$ cat config.mk
export PLATFORM = asap7
export DESIGN_NAME = pwm_multi
export DESIGN_NICKNAME = d
export VERILOG_FILES = /design/src/rtl/pwm_pkg.sv /design/src/rtl/pwm_timebase.sv /design/src/rtl/pwm_multi.sv
export SDC_FILE = /design/constraint.sdc
export NUM_CORES = 1
export LEC_CHECK = 0
export BUFFER_PORTS_ARGS = -buffer_cell BUFx2_ASAP7_75t_R
export CAP_MARGIN = 15
export CORE_MARGIN = 1
export CORE_UTILIZATION = 40
export CORNER = BC
export CTS_CLUSTER_SIZE = 10
export DETAILED_ROUTE_END_ITERATION = 10
export PLACE_DENSITY = 0.64
export SLEW_MARGIN = 20
export SYNTH_ARGS = -nofsm -noshare
export SYNTH_HDL_FRONTEND = slang
export SYNTH_SLANG_ARGS = --single-unit
$ cat constraint.sdc
# times in ps, capacitances in fF
create_clock -name clk -period 290 [get_ports clk]
set_input_delay 14.5 -clock clk [delete_from_list [all_inputs] [get_ports clk]]
set_output_delay 14.5 -clock clk [all_outputs]
set_load 1 [all_outputs]
$ cat src/rtl/pwm_pkg.sv
// Shared types and helpers for the multi-channel PWM block.
// Holds the counting mode, counter direction and channel slice offset helper.
package pwm_pkg;

    typedef enum logic {
        MODE_EDGE   = 1'b0,
        MODE_CENTER = 1'b1
    } pwm_mode_e;

    typedef enum logic {
        DIR_UP   = 1'b0,
        DIR_DOWN = 1'b1
    } pwm_dir_e;

    // LSB position of channel ch inside a flat bus of w-bit fields.
    function automatic int unsigned ch_lsb(input int unsigned ch, input int unsigned w);
        return ch * w;
    endfunction

endpackage

$ cat src/rtl/pwm_timebase.sv
// Shared period counter: edge or center counting, boundary and transfer strobe; cnt_o is the registered count.
// No backpressure; holds at 0 (direction up) whenever disabled or the active period is zero.
module pwm_timebase
    import pwm_pkg::*;
#(
    parameter int unsigned CNT_W = 8
) (
    input  logic             clk,
    input  logic             rst_n,
    input  logic             en_i,
    input  logic [CNT_W-1:0] period_i,
    input  pwm_mode_e        mode_i,
    output logic [CNT_W-1:0] cnt_o,
    output logic             run_o,
    output logic             start_o,
    output logic             xfer_o
);

    logic [CNT_W-1:0] cnt_q, cnt_d;
    pwm_dir_e         dir_q, dir_d;
    logic [CNT_W-1:0] last;
    logic             boundary;

    assign run_o = en_i && (period_i != '0);
    assign last  = period_i - 1'b1;

    always_comb begin
        cnt_d    = cnt_q;
        dir_d    = dir_q;
        boundary = 1'b0;
        if (!run_o) begin
            cnt_d = '0;
            dir_d = DIR_UP;
        end else if (mode_i == MODE_EDGE) begin
            dir_d = DIR_UP;
            if (cnt_q >= last) begin
                cnt_d    = '0;
                boundary = 1'b1;
            end else begin
                cnt_d = cnt_q + 1'b1;
            end
        end else if (dir_q == DIR_UP) begin
            // Turning values repeat once: flip direction, keep the count.
            if (cnt_q >= last) begin
                dir_d = DIR_DOWN;
            end else begin
                cnt_d = cnt_q + 1'b1;
            end
        end else begin
            if (cnt_q == '0) begin
                dir_d    = DIR_UP;
                boundary = 1'b1;
            end else begin
                cnt_d = cnt_q - 1'b1;
            end
        end
    end

    always_ff @(posedge clk or negedge rst_n) begin
        if (!rst_n) begin
            cnt_q <= '0;
            dir_q <= DIR_UP;
        end else begin
            cnt_q <= cnt_d;
            dir_q <= dir_d;
        end
    end

    assign cnt_o   = cnt_q;
    assign start_o = run_o && (cnt_q == '0) && (dir_q == DIR_UP);
    assign xfer_o  = boundary || !run_o;

endmodule

$ cat src/rtl/pwm_multi.sv
// N-channel PWM on one shared timebase with double-buffered period/duty/mode; 1 cycle cnt-to-pin.
// No backpressure; load is a strobe and the last load before a boundary wins.
module pwm_multi
    import pwm_pkg::*;
#(
    parameter int unsigned CNT_W    = 8,
    parameter int unsigned N_CH     = 4,
    parameter logic        IDLE_LVL = 1'b0
) (
    input  logic                  clk,
    input  logic                  rst_n,
    input  logic                  en,
    input  logic                  load,
    input  logic [CNT_W-1:0]      period_in,
    input  logic [N_CH*CNT_W-1:0] duty_in,
    input  logic                  center_in,
    input  logic [N_CH-1:0]       invert,
    output logic [N_CH-1:0]       pwm_out,
    output logic                  period_start,
    output logic                  update_pending
);

    typedef struct packed {
        pwm_mode_e             mode;
        logic [CNT_W-1:0]      period;
        logic [N_CH*CNT_W-1:0] duty;
    } cfg_t;

    cfg_t             req, act_q, pend_q;
    logic             upd_q, upd_d;
    logic [N_CH-1:0]  pwm_q, pwm_d;
    logic             ps_q;
    logic [CNT_W-1:0] cnt;
    logic             run, start, xfer;

    always_comb begin
        req.mode   = pwm_mode_e'(center_in);
        req.period = period_in;
        req.duty   = duty_in;
    end

    pwm_timebase #(.CNT_W(CNT_W)) u_timebase (
        .clk      (clk),
        .rst_n    (rst_n),
        .en_i     (en),
        .period_i (act_q.period),
        .mode_i   (act_q.mode),
        .cnt_o    (cnt),
        .run_o    (run),
        .start_o  (start),
        .xfer_o   (xfer)
    );

    for (genvar k = 0; k < N_CH; k++) begin : g_ch
        logic raw;
        assign raw      = cnt < act_q.duty[ch_lsb(k, CNT_W) +: CNT_W];
        assign pwm_d[k] = (run ? raw : IDLE_LVL) ^ invert[k];
    end

    // A load coinciding with a transfer keeps the flag set for the next boundary.
    assign upd_d = load || (upd_q && !xfer);

    always_ff @(posedge clk or negedge rst_n) begin
        if (!rst_n) begin
            act_q  <= '0;
            pend_q <= '0;
            upd_q  <= 1'b0;
            pwm_q  <= {N_CH{IDLE_LVL}};
            ps_q   <= 1'b0;
        end else begin
            if (load) pend_q <= req;
            if (xfer) act_q <= pend_q;
            upd_q <= upd_d;
            pwm_q <= pwm_d;
            ps_q  <= start;
        end
    end

    assign pwm_out        = pwm_q;
    assign period_start   = ps_q;
    assign update_pending = upd_q;

endmodule

==> impl_metrics.toml, run 1 <==
[outcome]
status = "finished with violations"
violations = "hold timing"

[place]
gp_congestion = 0.545
io_buffers = 54
place_ws_ps = 21.0
post-dp-hpwl_um = 1010

[routing]
drc = 0
via_per_inst = 6.39
drt-pass1-iter-count = 4
drtIter0Drc = 159
vias = 5690
ant_nets = 0
routedWlPerCell_um = 1.68
wl_um = 1490

[yosys]
synth_area_leaders = "DFFASRHQNx1 (49%), AOI21x1 (7.6%), AO21x1 (6.8%), AND3x1 (5.6%), NOR2x1 (5.4%)"
synthesis.area_sq_um = 75.5
yosys.area.top_type_share_pct = 48.7
synth.avg_cell_area_sq_um = 0.151
ys_warn_count = 1
async_flop_share_pct = 100
ys.flop_type = "DFFASRHQNx1"
yosysTopAreaCell = "DFFASRHQNx1"
synth_seq_cells = 97
synthCells = 500
synth_seq_area_share_pct = 48.7
ys_types = 42

[grt]
gr-total-overflow = 0
grt_first_pass_wirelength_um = 2510
grt_pass1_vias = 5451
gr-usage-all-layers_pct = 7.74
grt_max_degree = 98

[clocking]
htreeDepth = 3
clk_latency_ps = 49
cts_num_sinks = 97
cts_tree = "built"
clockRootBuffer = "BUFx4"
clockBufferDepth = 2
cts_made_buffers = 9
path_clk_slew_ps = 22

[setup_path]
reg2reg_slack_ps = 6
regToRegEndpoint = "act_q[5]$_DFFE_PN0P_"
crit_type = "register to register"
r2r_start = "act_q[35]$_DFFE_PN0P_"
startpoint_type = "register"
critPathCaptureType = "register"
cp_data_required_time_ps = 325
cp.arrival_ps = 319
rr_worst_depth = 9
cp_max_fo = 31
setup.worst_path.start = "act_q[35]$_DFFE_PN0P_"

[timing]
slew_viol_final = 0
finalHoldViolations = 7
period_needed_ps = 284
maxClockFrequency_mhz = 3520
min_period_over_period_pct = 97.9
finalSetupViolations = 0
layout_setup_ws_ps = 6.10
tightest_slew_ps = 240
skew_ps = 3.79
rsz0062_at_grt = "no"
hold_ws_ps = -4.08
maxSlewHeadroom_pct = 25.0
fin_tns_setup_ps = 0

[die]
fp-row-count = 50
io_pins = 55
die_w_um = 15.7
die_area_sq_um = 248
core_sq_um = 184
start_util_pct = 40.9
die_h_um = 15.7

[finish]
nets = 835
num_antenna_cells = 0
area_growth_pct = 29.1
final_util_pct = 52.8
drive_gt1_share_pct = 37.2
fill_cells = 999

[worst_hold_path]
min_path_type = "input port to asynchronous set/reset pin"

[run]
cap_violations = 0

[power_and_ir_drop]
powerDensity_mw_per_mm2 = 12800
p_leak_nw = 47.0
vdd_drop_max_mv = 3.31
-- placed cells by master (no fill, tap or decap), types with 3 or more instances in the layout --
cell type	instances
OR4x1	4
AO22x1	5
BUFx4	9
BUFx3	24
OA21x2	14
DFFASRHQNx1	97
OA222x2	4
AO21x1	59
AND3x1	48
NOR2x1	47
OR2x2	4
OR3x1	7
AND4x1	9
OA211x2	6
OAI21x1	3
TIEHIx1	97
INVx1	43
AO221x1	4
BUFx6f	3
NAND2x1	8
BUFx2	191
MAJx2	5
AND2x2	8
XNOR2x2	4
AOI21x1	49
OAI22x1	7
XOR2x2	4
-- kinds of logic (layout without fill, tap and decap cells) --
logic type / Yosys count / in the layout / synth area share, %
buffers and inverters: 81 / 275 / 6.60
other: 1 / 97 / 0.0579
xor gates and xnor gates: 9 / 9 / 1.93
AOI/OAI and AO/OA: 165 / 165 / 24.6
and+or+nand+nor: 142 / 142 / 17.2
adders and majority gates: 5 / 5 / 0.869
DFF: 97 / 97 / 48.7
-- report_power, final --
part / leakage, nW / total, mW / switching [mW] / internal, mW
clock network: 1.20 / 0.280 / 0.170 / 0.111
registers: 11.3 / 0.561 / 0.0658 / 0.496
logic: 34.4 / 0.408 / 0.193 / 0.215
total: 47.0 / 1.25 / 0.429 / 0.821
-- flip-flops by register name (all words and copies together), names as in the netlist --
register / count
act_q: 41
pend_q: 41
update_pending: 1
pwm_out: 4
u_timebase.dir_q: 1
period_start: 1
u_timebase.cnt_o: 8
-- cell usage after synthesis (5+ instances only) --
master / n
DFFASRHQNx1: 97
AO21x1: 59
AOI21x1: 49
AND3x1: 48
NOR2x1: 47
INVx1: 43
BUFx2: 27
OA21x2: 14
AND4x1: 9
AND2x2: 8
NAND2x1: 8
BUFx3: 7
OAI22x1: 7
OR3x1: 7
OA211x2: 6
AO22x1: 5
MAJx2: 5
-- critical path: stages (launching register included) --
cell and delay, ps:
DFFASRHQNx1 46, AND4x1 23, BUFx3 20, NAND3x1 21
NAND2x1 26, OR2x2 23, OAI22x1 20, NAND2x1 17
BUFx6f 22, AOI21x1 19
-- what timing repair did --
action | 4_1_cts | 5_1_grt
hold endpoints to repair | 111 | 7
setup endpoints to repair | 0 | 0
resized for setup | 0 | 0
setup buffers | 0 | 0
hold buffers | 134 | 2
-- final cells by class --
| class | count | area [sq um] | share of cell area (%) |
|---|---|---|---|
| timing repair buffer | 217 | 16.4 | 16.8 |
| tap | 100 | 2.92 | 2.99 |
| multi-input combinational | 321 | 33.7 | 34.6 |
| tie | 97 | 4.24 | 4.35 |
| sequential | 97 | 36.8 | 37.7 |
| clock inverter | 4 | 0.335 | 0.344 |
| clock buffer | 11 | 1.22 | 1.26 |
| inverter | 43 | 1.88 | 1.93 |
-- worst max-delay path by stage --
stage	endpoint	cells after the start
final	act_q[5]$_DFFE_PN0P_	9
after global routing	act_q[5]$_DFFE_PN0P_	9
after CTS	u_timebase.cnt_o[4]$_DFFE_PN0P_	9
after detailed placement	u_timebase.cnt_o[4]$_DFFE_PN0P_	9
after global placement	u_timebase.cnt_o[4]$_DFFE_PN0P_	9
after floorplan	u_timebase.cnt_o[3]$_DFFE_PN0P_	10
-- metrics by stage --
stage	hold WS [ps]	std cells	total power [mW]	instance area, sq um
3_5_place_dp	28.5	739	0.930	86.0
2_1_floorplan	-2.40	596	0.863	79.7
3_3_place_gp	28.4	739	0.926	86.0
4_1_cts	0.317	888	1.25	97.3
5_1_grt	0.119	890	1.29	97.5
6_report	-4.08	890	1.25	97.5
-- metal layers --
metal  wire length [um]  GRT usage [%]  share of wire (%)  vias to the layer above
M1                    -              -                  -                     2214
M2                  548           16.5                 37                     3186
M3                  801           17.0                 54                      241
M4                   95           1.50                6.4                       49
M5                   49           2.47                3.3                        0
M6                    0              0                  0                        0
M7                    0              0                  0                        -
No activity file was read; power rests on OpenSTA's default activity.
==> run 2: changes to the inputs <==
--- a/config.mk
+++ b/config.mk
@@ -5,6 +5,7 @@
 export SDC_FILE = /design/constraint.sdc
 export NUM_CORES = 1
 export LEC_CHECK = 0
+export ABC_AREA = 1
 export BUFFER_PORTS_ARGS = -buffer_cell BUFx2_ASAP7_75t_R
 export CAP_MARGIN = 15
 export CORE_MARGIN = 1
@@ -13,7 +14,6 @@
 export CTS_CLUSTER_SIZE = 10
 export DETAILED_ROUTE_END_ITERATION = 10
 export PLACE_DENSITY = 0.64
-export SLEW_MARGIN = 20
 export SYNTH_ARGS = -nofsm -noshare
 export SYNTH_HDL_FRONTEND = slang
 export SYNTH_SLANG_ARGS = --single-unit
==> run 2 against run 1 <==
  * The flow now finishes without violations
  * First-iteration DRC count down 4.4%
  * Fmax up 5.2%
  * Flip-flop and latch count unchanged
  * Area after synthesis grew 4.9%
==> impl_metrics.toml, run 2 <==
[die]
fp-row-count = 51
die_w_um = 16.1
die_area_sq_um = 258
io_pins = 55
core_sq_um = 193
start_util_pct = 41.0
die_h_um = 16.1

[timing]
slew_viol_final = 0
finalSetupViolations = 0
maxClockFrequency_mhz = 3700
period_needed_ps = 270
min_period_over_period_pct = 93.1
maxSlewHeadroom_pct = 49.2
fin_tns_setup_ps = 0
finalHoldViolations = 0
skew_ps = 4.57
rsz0062_at_grt = "no"
tightest_slew_ps = 162

[clocking]
cts_resized = 0
clockBufferDepth = 2
cts_made_buffers = 9
path_clk_slew_ps = 23
cts_num_sinks = 97
cts_tree = "built"
clockRootBuffer = "BUFx4"
clk_latency_ps = 51
htreeDepth = 3

[finish]
drive_gt1_share_pct = 33.1
nets = 887
final_common_cell = "BUFx2"
num_antenna_cells = 0
final_util_pct = 52.8
final_cell_mix = "BUFx2 (187), DFFASRHQNx1 (97), TIEHIx1 (97)"
area_growth_pct = 28.9

[yosys]
ys_top_cells_by_count = "DFFASRHQNx1 (97), OAI21x1 (71), INVx1 (70), NOR2x1 (61), NAND2x1 (58)"
synth.avg_cell_area_sq_um = 0.147
ys_types = 30
ys.flop_type = "DFFASRHQNx1"
synthesis.area_sq_um = 79.2
async_flop_share_pct = 100
synth_seq_area_share_pct = 46.4
yosys.area.top_type_share_pct = 46.4
synth_area_leaders = "DFFASRHQNx1 (46%), OAI21x1 (10%), NOR2x1 (6.7%), NAND2x1 (6.4%), AO21x1 (6.1%)"
ys_warn_count = 1
synthCells = 538
yosysTopAreaCell = "DFFASRHQNx1"
yosysMostFrequentCell = "DFFASRHQNx1"
synth_seq_cells = 97

[setup_path]
reg2reg_slack_ps = 20
startpoint_type = "register"
cp_max_fo = 12
worstPathCellList = "NAND2x2 > NOR2x2 > NAND2x2 > OAI21x1 > NAND3x1 > OAI21x1 > AOI21x1 > NOR2x2 > BUFx6f > BUFx6f > NAND2x1 > OAI21x1"
r2r_start = "act_q[32]$_DFFE_PN0P_"
critPathCaptureType = "register"
rr_worst_depth = 12
setup.worst_path.start = "act_q[32]$_DFFE_PN0P_"
crit_end = "act_q[11]$_DFFE_PN0P_"
cp_data_required_time_ps = 335
cp_slowest_cell = "DFFASRHQNx1"
max_stage_delay_ps = 52
regToRegEndpoint = "act_q[11]$_DFFE_PN0P_"
crit_top_cell = "OAI21x1"
cp.arrival_ps = 315
crit_type = "register to register"

[grt]
gr-total-overflow = 0
gr-usage-all-layers_pct = 7.59
grt_first_pass_wirelength_um = 2560
grt_pass1_vias = 5623
grt_max_degree = 60

[power_and_ir_drop]
combPwrFrac_pct = 38.1
vdd_drop_max_mv = 4.55
p_int_uw = 863
seqPwrFrac_pct = 39.1
p_sw_uw = 530
powerDensity_mw_per_mm2 = 13600
p_leak_nw = 49.0
clkPwrFrac_pct = 22.8
swShare_pct = 38.0

[routing]
drt-pass1-iter-count = 4
wl_um = 1510
via_per_inst = 5.90
drtIter0Drc = 152
routedWlPerCell_um = 1.60
drc = 0
ant_nets = 0
vias = 5570

[outcome]
status = "finished clean"

[place]
gp_congestion = 0.553
post-dp-hpwl_um = 1070
io_buffers = 54

[worst_hold_path]
min_path_type = "input port to asynchronous set/reset pin"

[run]
cap_violations = 0
## run 2: power groups by stage
stage / clock [mW] / sequential [mW] / combinational (mW)
floorplan: 0 / 0.546 / 0.422
global placement: 0 / 0.557 / 0.472
detailed placement: 0 / 0.557 / 0.477
CTS: 0.322 / 0.545 / 0.526
global route: 0.336 / 0.549 / 0.560
finish: 0.318 / 0.545 / 0.530
## run 2: per-stage QoR
stage / std cells / hold WS, ps / instance area [sq um] / power (mW) / setup WS (ps)
after CTS: 940 / 0.199 / 102 / 1.39 / 10.3
after floorplan: 634 / -2.40 / 83.4 / 0.968 / 39.8
after global routing: 944 / 0.208 / 102 / 1.45 / 10.0
after global placement: 792 / 28.4 / 90.2 / 1.03 / 19.2
after detailed placement: 792 / 28.5 / 90.2 / 1.03 / 14.6
final: 944 / 0.420 / 102 / 1.39 / 20.0
## run 2: timing repair
action,4_1_cts,5_1_grt
setup buffers,0,4
hold buffers,133,0
endpoints found under the hold margin,89,0
setup endpoints to repair,0,6
## run 2: cell families (layout without fill, tap and decap cells)
logic type               Yosys count  after routing  share of synthesized area (%)
flip-flops                        97             97                           46.4
XOR/XNOR                          13             13                           2.63
buffers and inverters             99            307                           7.92
other                              1             97                         0.0552
adder cells (fa/ha/maj)            3              3                          0.497
AND/OR/NAND/NOR                  155            155                           19.0
AO/OA/AOI/OAI                    170            170                           23.5
## run 2: worst min-delay path by stage
stage	slack (ps)	end	cells past startpoint
floorplan	-2	act_q[0]$_DFFE_PN0P_	0
global placement	28	pend_q[38]$_DFFE_PN0P_	2
detailed placement	28	pend_q[2]$_DFFE_PN0P_	2
CTS	0.2	pwm_out[2]$_DFF_PN0_	4
global route	0.2	pwm_out[1]$_DFF_PN0_	4
finish	0.4	pend_q[40]$_DFFE_PN0P_	2
## run 2: critical path, delay by kind of cell, from the launching register on
kind,cells,cell delay [ps]
AOI/OAI and AO/OA,4,59
buffers and inverters,2,39
DFF,1,52
and+or+nand+nor,6,109
## run 2: layout make-up
| cell class | instances | area [sq um] |
|---|---|---|
| Timing Repair Buffer | 221 | 17.1 |
| Clock buffer | 12 | 1.56 |
| Clock inverter | 3 | 0.262 |
| Tie cell | 97 | 4.24 |
| Inverter | 71 | 3.12 |
| Multi-Input combinational cell | 341 | 36.1 |
| Fill cell | 1016 | 91.2 |
| Tap cell | 102 | 2.97 |
| Sequential cell | 97 | 36.8 |
## run 2: per-layer routing
metal | GRT usage, % | wire [um] | vias up
M7 | 0 | 0 | -
M4 | 1.66 | 103 | 47
M5 | 2.92 | 59 | 0
M1 | - | - | 2228
M2 | 16.8 | 575 | 3061
M6 | 0 | 0 | 0
M3 | 15.7 | 772 | 234
==> run 3: changes to the inputs <==
--- a/config.mk
+++ b/config.mk
@@ -6,14 +6,16 @@
 export NUM_CORES = 1
 export LEC_CHECK = 0
 export ABC_AREA = 1
-export BUFFER_PORTS_ARGS = -buffer_cell BUFx2_ASAP7_75t_R
 export CAP_MARGIN = 15
 export CORE_MARGIN = 1
 export CORE_UTILIZATION = 40
 export CORNER = BC
 export CTS_CLUSTER_SIZE = 10
 export DETAILED_ROUTE_END_ITERATION = 10
+export DONT_BUFFER_PORTS = 1
 export PLACE_DENSITY = 0.64
 export SYNTH_ARGS = -nofsm -noshare
 export SYNTH_HDL_FRONTEND = slang
+export SYNTH_HIERARCHICAL = 1
+export SYNTH_MINIMUM_KEEP_SIZE = 0
 export SYNTH_SLANG_ARGS = --single-unit
==> constraint.sdc (replaced) <==
# times in ps, capacitances in fF
create_clock -name clk -period 240 [get_ports clk]
set_input_delay 12 -clock clk [delete_from_list [all_inputs] [get_ports clk]]
set_output_delay 12 -clock clk [all_outputs]
set_load 1 [all_outputs]
==> run 3 against run 2 <==
  * The flow now finishes with violations (setup timing)
  * Register-to-register slack lost 48 ps
  * Clock skew shrank 1.5 ps
  * Utilization grew 1.4 points
  * Critical path type unchanged
  * Highest routed layer unchanged
==> impl_metrics.toml, run 3 <==
[setup_path]
cp.arrival_ps = 303
cp_data_required_time_ps = 275
max_stage_delay_ps = 45
critPathCaptureType = "register"
cpLargestDelayFamily = "simple AND/OR/NAND/NOR gates"
r2r_start = "act_q[36]$_DFFE_PN0P_"
cp_max_fo = 12
worstPathCellList = "INVx2 > NOR2x2 > NAND3x1 > NOR2x1 > OAI21x1 > INVx1 > NOR2x1 > NAND2x1 > OAI21x1 > AOI21x1 > NAND2x1 > INVx2 > BUFx6f > BUFx3 > AOI21x1"
cp_slowest_cell = "DFFASRHQNx1"
critPathBufInv = 5
startpoint_type = "register"
setup.worst_path.start = "act_q[36]$_DFFE_PN0P_"
crit_type = "register to register"

[grt]
use_m4_pct = 1.78
grt_pass1_vias = 5967
grt_first_pass_wirelength_um = 2750
grt_util_m3_pct = 17.7
top_usage_layer = "M3"
m2_usage_pct = 16.2
gr-usage-all-layers_pct = 7.87
grt_max_degree = 81
gr-total-overflow = 0

[clocking]
cts_num_sinks = 97
cts_tree = "built"
clockRootBuffer = "BUFx4"
cts_made_buffers = 9
path_clk_slew_ps = 22
clockBufferDepth = 2
clk_latency_ps = 49
htreeDepth = 3

[routing]
drtIter0Drc = 137
dr_wl_m3_um = 905
routedWlPerCell_um = 1.63
vias = 6028
wl_um = 1670
via_per_inst = 5.86
drt-m2-wl_um = 573
drc = 0
drt-pass1-iter-count = 3
dr_wl_m4_um = 118
ant_nets = 0

[timing]
hold_ws_ps = 3.27
finalHoldViolations = 0
rsz0062_at_grt = "yes"
maxSlewHeadroom_pct = 15.5
finalSetupViolations = 54
min_period_over_period_pct = 111
maxClockFrequency_mhz = 3740
period_needed_ps = 268
layout_setup_ws_ps = -27.5
skew_ps = 3.12
tightest_slew_ps = 271
slew_viol_final = 0

[finish]
instances_no_fill = 1028
final_cell_mix = "BUFx2 (196), DFFASRHQNx1 (97), TIEHIx1 (97)"
fill_cells = 989
drive_gt1_share_pct = 44.1
stdcell_area_sq_um = 112
final_common_cell = "BUFx2"
num_antenna_cells = 0
nets = 967
area_growth_pct = 33.2

[yosys]
yosysMostFrequentCell = "DFFASRHQNx1"
async_flop_share_pct = 100
synth_seq_area_share_pct = 43.8
synthesis.area_sq_um = 84.0
synthCells = 581
synth_area_leaders = "DFFASRHQNx1 (44%), NOR2x1 (8.9%), AOI21x1 (6.8%), XOR2x2 (6.1%), AO21x1 (6.0%)"
ys_warn_count = 33
yosys.area.top_type_share_pct = 43.8
ys_types = 30
synth_seq_cells = 97
ys_top_cells_by_count = "DFFASRHQNx1 (97), NOR2x1 (85), AO21x1 (58), AOI21x1 (49), AND2x2 (47)"
synth.avg_cell_area_sq_um = 0.144
yosysTopAreaCell = "DFFASRHQNx1"
ys.flop_type = "DFFASRHQNx1"

[power_and_ir_drop]
clkPwrFrac_pct = 19.5
powerDensity_mw_per_mm2 = 16500
p_leak_nw = 59.9
vdd_drop_max_mv = 4.26
p_sw_uw = 677
swShare_pct = 36.7
p_int_mw = 1.17
combPwrFrac_pct = 42.9
seqPwrFrac_pct = 37.6

[place]
post-dp-hpwl_um = 1060
gp_congestion = 0.560
io_buffers = 0
place_ws_ps = -21.6
place_inst = 806
place_area_sq_um = 93.8

[die]
fp-row-count = 53
die_area_sq_um = 272
core_sq_um = 206
start_util_pct = 40.7
die_w_um = 16.5
die_h_um = 16.5
io_pins = 55

[outcome]
violations = "setup timing"
status = "finished with violations"

[worst_hold_path]
min_from = "invert[3]"
min_path_type = "input port to register"

[run]
cap_violations = 0
run 3: cell types whose count changed after synthesis, moves of 16 or more:
cell / before / now
AOI21x1: 19 / 49
AO22x1: 17 / 1
INVx1: 70 / 40
XOR2x2: 10 / 32
NOR2x1: 61 / 85
OAI21x1: 71 / 37
AND2x2: 5 / 47
run 3: kinds of logic after synthesis:
group	count (synthesis)	synth area share, %
AND/OR/NAND/NOR	211	23.3
XOR/XNOR	38	7.36
flip-flops	97	43.8
adder cells (fa/ha/maj)	1	0.156
buffers and inverters	77	5.82
AO/OA/AOI/OAI	155	19.5
other	2	0.104
run 3: routing by layer:
metal  vias to the layer above  share of wire (%)
M6                           0                  0
M3                         250                 54
M4                          60                7.1
M7                           -                  0
M2                        3314                 34
M1                        2404                  -
M5                           0                4.4
run 3: what timing repair did:
item	CTS	global route
pin swaps	1	1
hold buffers	165	32
setup endpoints to repair	54	54
setup buffers	1	9
endpoints found under the hold margin	145	17
run 3: area by class of cell:
type                    instances  area (sq um)  share of cell area [%]
clock inverters                 3         0.481                   0.430
flip-flops and latches         97          36.8                    32.9
well taps                     106          3.09                    2.76
inverters                      49          2.36                    2.11
tie cells                      97          4.24                    3.80
multi-input cells             405          42.6                    38.1
repair buffers                259          20.8                    18.6
clock buffers                  12          1.40                    1.25
run 3: final timing paths:
| kind | end | slack, ps | cells after the start |
|---|---|---|---|
| max | act_q[25]$_DFFE_PN0P_ | -28 | 15 |
| min | pwm_out[3]$_DFF_PN0_ | 3 | 5 |
| max reg2reg | act_q[25]$_DFFE_PN0P_ | -28 | 15 |
| min reg2reg | act_q[24]$_DFFE_PN0P_ | 40 | 1 |
| max in group asynchronous | pend_q[0]$_DFFE_PN0P_ | 98 | 6 |
| min in group asynchronous | act_q[39]$_DFFE_PN0P_ | 12 | 5 |
run 3: tightest hold or removal path, delay by kind of cell:
kind,cells,cell delay (ps)
buffers and inverters,4,46
XOR/XNOR,1,8
run 3: power groups by stage:
stage	Combinational, mW	Clock (mW)	Sequential, mW
4_1_cts	0.760	0.364	0.694
6_report	0.791	0.359	0.694
5_1_grt	0.829	0.380	0.700
3_5_place_dp	0.661	0	0.708
3_3_place_gp	0.653	0	0.706
2_1_floorplan	0.560	0	0.699
run 3: through the flow:
step           utilization, %  total power [mW]  setup TNS, ps
2_1_floorplan               -              1.26          -1053
3_3_place_gp             45.5              1.36           -747
3_5_place_dp             45.5              1.37           -803
4_1_cts                  52.4              1.82           -975
5_1_grt                  54.2              1.91          -1564
6_report                 54.2              1.84          -1060
